## src/rtl/mem_pkg.sv

```systemverilog
// Shared types and constants for the data-memory port arbiter.
// Imported by the arbiter top and its priority sub-block.
package mem_pkg;

    localparam int ADDR_W = 8;
    localparam int DATA_W = 8;

    typedef enum logic [1:0] {
        IDLE,
        DM_ACC,
        IF_B0,
        IF_B1
    } arb_state_t;

    localparam logic LEN1 = 1'b0;
    localparam logic LEN2 = 1'b1;

endpackage

```

## src/rtl/mem_arb_prio.sv

```systemverilog
// Grant decision between data and fetch requestors.
// Data normally wins; a saturating counter forces fetch through.
module mem_arb_prio #(
    parameter int STARVE_MAX = 3
) (
    input  logic clk,
    input  logic rst,
    input  logic in_idle,
    input  logic if_req,
    input  logic dm_req,
    output logic grant_dm,
    output logic grant_if
);

    localparam int CW = (STARVE_MAX > 0) ? $clog2(STARVE_MAX + 1) : 1;
    localparam logic [CW-1:0] MAX_C = CW'(STARVE_MAX);

    logic [CW-1:0] starve_cnt;
    logic          starved;

    assign starved  = if_req && (starve_cnt == MAX_C);
    assign grant_dm = in_idle && dm_req && !starved;
    assign grant_if = in_idle && if_req && !grant_dm;

    always_ff @(posedge clk) begin
        if (rst) begin
            starve_cnt <= '0;
        end else if (grant_if) begin
            starve_cnt <= '0;
        end else if (grant_dm && if_req && starve_cnt != MAX_C) begin
            starve_cnt <= starve_cnt + CW'(1);
        end
    end

endmodule

```

## src/rtl/mem_port_arbiter.sv

```systemverilog
// Serialises fetch and data requestors onto the single port of
// the unified data memory; memory read data is asynchronous.
module mem_port_arbiter
    import mem_pkg::*;
#(
    parameter int STARVE_MAX = 3
) (
    input  logic                clk,
    input  logic                rst,
    input  logic                if_req,
    input  logic [ADDR_W-1:0]   if_addr,
    input  logic                if_len,
    output logic                if_ready,
    output logic                if_valid,
    output logic [2*DATA_W-1:0] if_data,
    input  logic                dm_req,
    input  logic                dm_we,
    input  logic [ADDR_W-1:0]   dm_addr,
    input  logic [DATA_W-1:0]   dm_wdata,
    output logic                dm_ready,
    output logic                dm_valid,
    output logic [DATA_W-1:0]   dm_rdata,
    output logic                mem_write,
    output logic [ADDR_W-1:0]   mem_addr,
    output logic [DATA_W-1:0]   mem_wdata,
    input  logic [DATA_W-1:0]   mem_rdata
);

    arb_state_t        state;
    logic              lat_we;
    logic              lat_len;
    logic [ADDR_W-1:0] lat_addr;
    logic              in_idle;
    logic              grant_dm;
    logic              grant_if;

    // Nothing is accepted while reset is asserted.
    assign in_idle  = (state == IDLE) && !rst;
    assign dm_ready = grant_dm;
    assign if_ready = grant_if;

    mem_arb_prio #(
        .STARVE_MAX(STARVE_MAX)
    ) u_prio (
        .clk     (clk),
        .rst     (rst),
        .in_idle (in_idle),
        .if_req  (if_req),
        .dm_req  (dm_req),
        .grant_dm(grant_dm),
        .grant_if(grant_if)
    );

    always_ff @(posedge clk) begin
        if (rst) begin
            state     <= IDLE;
            lat_we    <= 1'b0;
            lat_len   <= LEN1;
            lat_addr  <= '0;
            if_valid  <= 1'b0;
            if_data   <= '0;
            dm_valid  <= 1'b0;
            dm_rdata  <= '0;
            mem_write <= 1'b0;
            mem_addr  <= '0;
            mem_wdata <= '0;
        end else begin
            if_valid <= 1'b0;
            dm_valid <= 1'b0;
            unique case (state)
                IDLE: begin
                    if (grant_dm) begin
                        state     <= DM_ACC;
                        lat_we    <= dm_we;
                        lat_addr  <= dm_addr;
                        mem_addr  <= dm_addr;
                        mem_write <= dm_we;
                        mem_wdata <= dm_wdata;
                    end else if (grant_if) begin
                        state    <= IF_B0;
                        lat_len  <= if_len;
                        lat_addr <= if_addr;
                        mem_addr <= if_addr;
                    end
                end
                DM_ACC: begin
                    if (!lat_we) begin
                        dm_rdata <= mem_rdata;
                    end
                    dm_valid  <= 1'b1;
                    mem_write <= 1'b0;
                    mem_addr  <= '0;
                    mem_wdata <= '0;
                    state     <= IDLE;
                end
                IF_B0: begin
                    if_data <= {DATA_W'(0), mem_rdata};
                    if (lat_len == LEN2) begin
                        // Second byte wraps at the top of memory.
                        mem_addr <= lat_addr + ADDR_W'(1);
                        state    <= IF_B1;
                    end else begin
                        mem_addr <= '0;
                        if_valid <= 1'b1;
                        state    <= IDLE;
                    end
                end
                IF_B1: begin
                    if_data[2*DATA_W-1:DATA_W] <= mem_rdata;
                    if_valid <= 1'b1;
                    mem_addr <= '0;
                    state    <= IDLE;
                end
                default: begin
                    state <= IDLE;
                end
            endcase
        end
    end

endmodule

```

## config.mk

```make
export PLATFORM = asap7
export DESIGN_NAME = mem_port_arbiter
export DESIGN_NICKNAME = d
export VERILOG_FILES = /design/src/rtl/mem_pkg.sv /design/src/rtl/mem_arb_prio.sv /design/src/rtl/mem_port_arbiter.sv
export SDC_FILE = /design/constraint.sdc
export NUM_CORES = 1
export LEC_CHECK = 0
export BUFFER_PORTS_ARGS = -buffer_cell BUFx2_ASAP7_75t_R
export CORE_UTILIZATION = 48
export CORNER = BC
export DETAILED_ROUTE_END_ITERATION = 6
export PLACE_DENSITY = 0.8
export SLEW_MARGIN = 30
export SYNTH_ARGS = -nofsm -noshare
export SYNTH_HDL_FRONTEND = slang
export SYNTH_SLANG_ARGS = --single-unit
```

## constraint.sdc

```tcl
# times in ps, capacitances in fF
create_clock -name clk -period 260 [get_ports clk]
set_clock_uncertainty 15 [all_clocks]
set_input_delay 52 -clock clk [delete_from_list [all_inputs] [get_ports clk]]
set_output_delay 52 -clock clk [all_outputs]
set_load 5 [all_outputs]
```

==> flow_summary_export.csv, run 1 <==
group,metric,value,unit
placed_design,numPortBuffers,82,
placed_design,post-place-cells,472,
finish,syn_to_final_growth,20.35,%
timing,tns,0,ps
timing,post-route-period-util,0.9633,
critical_path,cp_num_buf_inv,1,
critical_path,slowest_delay,57,ps
finish,finalNetCount,453,
global_route,grt_start_max_net_pins,24,
global_route,grt_pass1_vias,3070,
power_and_ir_drop,p_leak,30.23,nW
critical_path,worstSetupStartpointType,"flop",
placed_design,preCtsSetupSlack,41.18,ps
clocking,clock_latency,44,ps
synth,synth_area,41.48,um^2
drt,drt-wirelength-per-cell,1.785,um
critical_path,cp.required,193,ps
floorplan,dieArea,127.6,um^2
finish,n_antenna_cell,0,
critical_path,criticalPathCategory,"flop to primary output",
synth,syn_nets,374,
floorplan,die_y,11.30,um
clocking,cts_tree,"done",
synth,synth-seq-area-share,0.4007,
critical_path,crit_slowest_cell,"DFFHQNx1",
timing,relSlewSlack,0.7022,
finish,final_cell_mix,"BUFx2, INVx1, DFFHQNx1",
floorplan,die_w,11.30,um
global_route,grt_use_total,0.08623,
timing,worst_slack,9.547,ps
critical_path,cp_max_fo,6,
drt,first_pass_iters,3,
clocking,cts_resized,0,
timing,hold_violations,0,
finish,drive_above_1_share,0.4095,
synth,yosysWarnings,1,
drt,avgViaCountPerCell,6.598,
power_and_ir_drop,p_clk_frac,0.321,
clocking,cts-root-buf,"BUFx2",
drt,initialDrtViolationCount,134,
placed_design,gp_congestion,0.5601,
timing,finalSetupViolCount,0,
timing,holdWs,10.37,ps
timing,worst_pin_slew,95.29,ps
drt,num_vias,3220,
clocking,postCtsSetupBuffers,0,
floorplan,ioPinCount,83,
power_and_ir_drop,power.switching,229.8,uW
drt,drc,0,
power_and_ir_drop,combPwrFrac,0.203,
timing,fin_crit,250.5,ps
synth,ys_types,30,
critical_path,crit_chain,"NOR2x2 > AO21x2 > AND3x1 > BUFx2",
finish,fin_cells,488,
power_and_ir_drop,vdd_drop_max,3.758,mV
critical_path,path_delay_family,"flip-flops",
flow_run,drv_cap,0,
critical_path,cp-end-kind,"primary output",
power_and_ir_drop,p_int,540.5,uW
synth,synth_area_per_cell,0.1235,um^2
global_route,grt_pass1_wl,1387,um
critical_path,arrival,183,ps
timing,rsz0062_at_grt,"no",
placed_design,place_hpwl,662.8,um
power_and_ir_drop,swShare,0.2983,
synth,ys_ff_latch,57,
clocking,clockBufferDepth,2,
clocking,clkSinkCount,57,
global_route,grt-ovfl-total,0,
clocking,cts_buffers,9,
floorplan,start_util,0.4893,
power_and_ir_drop,pwr-share-seq,0.475,
synth,synthCells,336,
clocking,hold_buffers,0,
clocking,htree_num_levels,3,
floorplan,core_area,84.77,um^2
drt,drt-total-wl,871,um
clocking,path_clk_slew,23,ps
drt,final_antenna_net_count,0,
status,outcome,"finished clean",
floorplan,rows,34,
timing,maxSlewViolCount,0,
worst_hold_path,hold_class,"input pin to flop",
timing,max_freq,3993,MHz
finish,layout_commonest_cell,"BUFx2",
power_and_ir_drop,powerDensity,15430,nW/um^2
## synth_stat cells
library cell  count  area, um^2
AND2x2           13       1.137
AND3x1           24       2.100
AND4x1            5      0.5103
AO21x1           16       1.400
AO21x2            1      0.1021
AO221x1          14       2.041
AO221x2           1      0.1604
AO22x1            1      0.1312
AO32x1            2      0.2333
AOI21x1          16       1.866
BUFx2            16       1.166
BUFx3             6      0.5249
BUFx4f            1      0.1166
BUFx6f            1      0.1458
DFFHQNx1         57       16.62
INVx1            65       2.843
INVx2             1     0.05832
NAND2x1          15       1.312
NOR2x1            7      0.6124
NOR2x2            1      0.1458
OA211x2          23       2.683
OA21x2           13       1.327
OA31x2            4      0.8748
OAI21x1           3      0.3499
OR2x2             2      0.1750
OR2x4             1      0.1166
OR3x1            19       1.662
OR4x1             3      0.3062
OR5x1             1      0.1166
XOR2x2            4      0.6415
## worst paths after layout
kind / from / to / slack [ps] / depth (start not counted)
worst max-delay path: u_prio.starve_cnt[0] / if_ready / 10 / 4
worst min-delay path: dm_wdata[6] / mem_wdata[6] / 10 / 4
worst max register to register: state[1] / dm_rdata[4] / 52 / 5
worst min register to register: lat_len / if_valid / 32 / 1
## area by class of cell
cell class | instances | area, um^2
Multi-Input combinational cell | 189 | 20.00
Timing Repair Buffer | 92 | 6.853
Fill cell | 460 | 34.85
Clock buffer | 13 | 1.312
Sequential cell | 57 | 16.62
Tap cell | 68 | 1.983
Inverter | 66 | 2.901
Clock inverter | 3 | 0.2479
## registers in the layout, summed over array words and instances (netlist names)
name / flops
if_data: 16
dm_rdata: 8
mem_wdata: 8
lat_addr: 8
dm_valid: 1
state: 2
lat_len: 1
mem_write: 1
lat_we: 1
if_valid: 1
mem_addr: 8
u_prio.starve_cnt: 2
## worst register-to-register path, stage by stage (launching register included)
cell and delay, ps:
DFFHQNx1 41, BUFx3 27, INVx1 19, OR3x1 57
NAND2x1 20, OA211x2 22
## power by group through the flow
stage	combinational, mW	sequential (mW)	clock, mW
6_report	0.157	0.366	0.248
5_1_grt	0.163	0.367	0.260
4_1_cts	0.156	0.366	0.249
3_5_place_dp	0.156	0.380	0
3_3_place_gp	0.155	0.379	0
2_1_floorplan	0.121	0.378	0
## metrics by stage
step	utilization	area [um^2]	power, mW
3_3_place_gp	0.5705	48.36	0.5342
2_1_floorplan	-	41.48	0.4990
6_report	0.5889	49.92	0.7704
5_1_grt	0.5889	49.92	0.7898
3_5_place_dp	0.5705	48.36	0.5355
4_1_cts	0.5889	49.92	0.7716
## per-layer routing
metal	GRT usage	routed length (um)
M6	0	0
M7	0	0
M2	0.1894	336
M5	0.02949	40
M4	0.04262	102
M3	0.1629	392
## cell families after synthesis
logic type,after synthesis,synth area share
xor gates and xnor gates,4,0.01547
buffers and inverters,90,0.1170
AOI/OAI and AO/OA,94,0.2692
DFF,57,0.4007
and+or+nand+nor,91,0.1975
Note: power is estimated with default switching activity, not from simulation.
==> run 2: changes to the inputs <==
Settings changed: RECOVER_POWER from default to 25.
==> flow_summary_export.csv, run 2 (synthesis gave the netlist of run 1 again) <==
group,metric,value,unit
power_and_ir_drop,p_leak,30.08,nW
floorplan,start_util,0.4893,
clocking,hold_buffers,0,
floorplan,ioPinCount,83,
drt,avgViaCountPerCell,6.584,
critical_path,cp_max_fo,6,
drt,final_antenna_net_count,0,
timing,hold_violations,0,
timing,max_freq,4004,MHz
floorplan,dieArea,127.6,um^2
critical_path,arrival,183,ps
clocking,cts_tree,"done",
timing,finalSetupViolCount,0,
critical_path,slowest_delay,57,ps
power_and_ir_drop,power.switching,229.1,uW
timing,rsz0062_at_grt,"no",
global_route,grt_pass1_vias,3070,
finish,syn_to_final_growth,20.18,%
critical_path,cp_num_buf_inv,1,
critical_path,worstSetupStartpointType,"flop",
power_and_ir_drop,swShare,0.2979,
power_and_ir_drop,p_int,539.8,uW
flow_run,drv_cap,0,
critical_path,cp-end-kind,"primary output",
timing,relSlewSlack,0.6996,
power_and_ir_drop,p_clk_frac,0.321,
finish,final_cell_mix,"BUFx2, INVx1, DFFHQNx1",
clocking,postCtsSetupBuffers,0,
worst_hold_path,hold_class,"input pin to flop",
power_and_ir_drop,power,768.9,uW
power_and_ir_drop,pwr-share-seq,0.476,
finish,top_register,"if_data",
placed_design,numPortBuffers,82,
floorplan,rows,34,
clocking,clock_latency,45,ps
global_route,grt-ovfl-total,0,
global_route,grt_use_total,0.08623,
finish,layout_commonest_cell,"BUFx2",
floorplan,die_y,11.30,um
clocking,clockBufferDepth,2,
finish,drive_above_1_share,0.4095,
floorplan,die_w,11.30,um
critical_path,crit_chain,"NOR2x2 > AO21x2 > AND3x1 > BUFx2",
power_and_ir_drop,powerDensity,15430,nW/um^2
floorplan,core_area,84.77,um^2
global_route,grt_pass1_wl,1387,um
finish,fill_cells,457,
power_and_ir_drop,vdd_drop_max,3.727,mV
clocking,cts_resized,0,
timing,maxSlewViolCount,0,
timing,worst_slack,10.28,ps
finish,finalNetCount,453,
clocking,htree_num_levels,3,
finish,largest_reg_flops,16,
placed_design,gp_congestion,0.5601,
drt,first_pass_iters,4,
placed_design,preCtsSetupSlack,41.18,ps
critical_path,crit_slowest_cell,"DFFHQNx1",
timing,worst_pin_slew,96.13,ps
drt,initialDrtViolationCount,135,
drt,drc,0,
critical_path,criticalPathCategory,"flop to primary output",
timing,fin_crit,249.7,ps
clocking,cts_buffers,9,
critical_path,path_delay_family,"flip-flops",
clocking,clkSinkCount,57,
critical_path,cp.required,193,ps
status,outcome,"finished clean",
finish,n_antenna_cell,0,
placed_design,place_hpwl,662.8,um
drt,drt-total-wl,867,um
power_and_ir_drop,combPwrFrac,0.202,
timing,post-route-period-util,0.9605,
clocking,path_clk_slew,23,ps
drt,num_vias,3213,
global_route,grt_start_max_net_pins,24,
timing,tns,0,ps
drt,drt-wirelength-per-cell,1.777,um
clocking,cts-root-buf,"BUFx2",
[run 2: stage by stage]
step	instance area, um^2	hold slack (ps)	cells	util
finish	49.85	10.72	488	0.5881
global route	49.85	8.425	488	0.5881
CTS	49.92	9.646	488	0.5889
detailed placement	48.36	33.76	472	0.5705
global placement	48.36	33.39	472	0.5705
floorplan	41.48	29.21	336	-
[run 2: layer usage]
layer  wire (um)  global-route usage  share of wire  vias to the layer above
M7             0                   0              0                        -
M6             0                   0              0                        0
M5            39             0.02949          0.045                        0
M4           105             0.04262           0.12                       45
M3           393              0.1629           0.45                      210
M2           328              0.1894           0.38                     1661
M1             -                   -              -                     1297
[run 2: path summary, 6_finish.rpt]
check | from | end | slack, ps | cells past startpoint
setup / recovery | u_prio.starve_cnt[0] | if_ready | 10 | 4
hold / removal | dm_wdata[7] | mem_wdata[7] | 11 | 4
setup reg to reg | state[1] | dm_rdata[4] | 41 | 5
hold reg to reg | lat_len | if_valid | 32 | 1
[run 2: power groups by stage]
stage | Sequential, mW | Combinational, mW | Clock [mW]
after detailed placement | 0.380 | 0.156 | 0
after CTS | 0.366 | 0.156 | 0.249
after global placement | 0.379 | 0.155 | 0
after floorplan | 0.378 | 0.121 | 0
final | 0.366 | 0.156 | 0.247
after global routing | 0.367 | 0.162 | 0.260
[run 2: worst reg2reg max path: stages, from the launching register on]
cell and delay [ps]:
DFFHQNx1 40, BUFx2 35, INVx1 21, OR3x1 57, NAND2x1 21, OA211x2 22
[run 2: final cells by class]
class	instances	area (um^2)	share of cell area
inverter	66	2.901	0.05820
clock buffer	13	1.312	0.02632
clock inverter	3	0.2479	0.004972
sequential	57	16.62	0.3334
timing repair buffer	92	6.780	0.1360
multi-input combinational	189	20.00	0.4013
tap	68	1.983	0.03978
==> run 3: changes to the inputs <==
Settings changed: MAX_ROUTING_LAYER from default to M5.
==> flow_summary_export.csv, run 3 (synthesis gave the netlist of run 1 again) <==
group,metric,value,unit
power_and_ir_drop,vdd_drop_max,4.571,mV
placed_design,post-place-cells,472,
clocking,htree_num_levels,3,
critical_path,criticalPathCategory,"flop to primary output",
timing,max_freq,4014,MHz
clocking,hold_buffers,0,
global_route,grt-ovfl-total,0,
finish,drive_above_1_share,0.4095,
floorplan,core_area,84.77,um^2
timing,maxSlewViolCount,0,
drt,first_pass_iters,4,
drt,avgViaCountPerCell,6.545,
timing,worst_pin_slew,95.47,ps
critical_path,cp_max_fo,6,
drt,initialDrtViolationCount,156,
critical_path,cp.required,193,ps
status,outcome,"finished clean",
clocking,clkSinkCount,57,
finish,top_register,"if_data",
floorplan,die_w,11.30,um
placed_design,numPortBuffers,82,
critical_path,crit_chain,"NOR2x2 > AO21x2 > AND3x1 > BUFx2",
finish,fin_cells,488,
critical_path,slowest_delay,57,ps
floorplan,dieArea,127.6,um^2
placed_design,preCtsSetupSlack,40.54,ps
global_route,grt_pass1_wl,1408,um
global_route,grt_pass1_vias,3042,
timing,fin_crit,249.1,ps
critical_path,endpoint,"if_ready",
finish,fin_util,0.5943,
drt,drt-total-wl,878,um
power_and_ir_drop,powerDensity,16730,nW/um^2
floorplan,die_y,11.30,um
worst_hold_path,hold_class,"input pin to flop",
drt,drc,0,
timing,rsz0062_at_grt,"no",
finish,syn_to_final_growth,21.44,%
finish,finalNetCount,453,
finish,final_cell_mix,"BUFx2, INVx1, DFFHQNx1",
global_route,grt_use_total,0.1130,
critical_path,worstSetupStartpointType,"flop",
timing,tns,0,ps
critical_path,regToRegSetupSlack,41,ps
critical_path,path_delay_family,"flip-flops",
critical_path,cp.depth,4,
placed_design,place_hpwl,658.8,um
timing,hold_violations,0,
finish,n_antenna_cell,0,
floorplan,rows,34,
drt,num_vias,3194,
placed_design,gp_congestion,0.5620,
clocking,clock_latency,45,ps
finish,largest_reg_flops,16,
timing,relSlewSlack,0.7017,
critical_path,startpoint,"u_prio.starve_cnt[0]",
floorplan,ioPinCount,83,
global_route,grt_start_max_net_pins,24,
critical_path,rr_startpoint,"state[1]",
power_and_ir_drop,p_leak,30.66,nW
critical_path,crit_slowest_cell,"DFFHQNx1",
clocking,cts_buffers,9,
critical_path,arrival,182,ps
timing,worst_slack,10.88,ps
critical_path,r2r-end,"dm_rdata[7]",
critical_path,rr_worst_depth,5,
drt,final_antenna_net_count,0,
clocking,cts-root-buf,"BUFx2",
floorplan,start_util,0.4893,
clocking,cts_tree,"done",
critical_path,cp-end-kind,"primary output",
timing,post-route-period-util,0.9581,
timing,finalSetupViolCount,0,
clocking,postCtsSetupBuffers,0,
finish,fill_cells,464,
clocking,path_clk_slew,23,ps
clocking,cts_resized,0,
finish,layout_commonest_cell,"BUFx2",
flow_run,drv_cap,0,
drt,drt-wirelength-per-cell,1.799,um
critical_path,cp_num_buf_inv,1,
clocking,clockBufferDepth,2,
run 3: cell count changes in the layout (fill, tap and decap cells not counted), sizes merged:
cell	previous run	this run
BUF	105	107
INV	69	67
run 3: metal layers:
layer	vias to the layer above	track usage	wire (um)
M2	1625	0.2055	348
M4	49	0.03003	90
M5	0	0.02949	37
M1	1297	-	-
M7	-	-	0
M6	0	-	0
M3	223	0.1604	401
run 3: area by class of cell:
class                      count  area, um^2  share of cell area
clock inverter                 1      0.1021            0.002026
timing repair buffer          92       6.780              0.1346
clock buffer                  15       1.983             0.03936
inverter                      66       2.901             0.05760
multi-input combinational    189       20.00              0.3971
tap                           68       1.983             0.03936
sequential                    57       16.62              0.3300
run 3: report_power, final:
group | switching, mW | internal [mW] | leakage [nW]
Combinational | 0.0884 | 0.0677 | 19.6
Clock | 0.130 | 0.191 | 1.74
Sequential | 0.0125 | 0.354 | 9.32
run 3: stage by stage:
step                      hold WS [ps]  area, um^2  total power [mW]
after floorplan                  29.21       41.48            0.4990
after global placement           33.28       48.36            0.5341
after detailed placement         33.59       48.36            0.5356
after CTS                        10.06       50.45            0.8435
after global routing             8.770       50.37            0.8619
final                            11.15       50.37            0.8430
run 3: how the worst min path moves through the flow:
| stage | depth (start not counted) | startpoint | slack [ps] | end |
|---|---|---|---|---|
| after floorplan | 2 | lat_we | 29 | lat_we |
| after global placement | 2 | lat_we | 33 | lat_we |
| after detailed placement | 2 | mem_addr[5] | 34 | mem_addr[5] |
| after CTS | 4 | dm_wdata[6] | 10 | mem_wdata[6] |
| after global routing | 4 | dm_wdata[4] | 9 | mem_wdata[4] |
| final | 4 | dm_wdata[5] | 11 | mem_wdata[5] |
run 3: worst min-delay path: stages:
cell     delay, ps
BUFx2           10
INVx1            4
OR3x1           11
AOI21x1          6
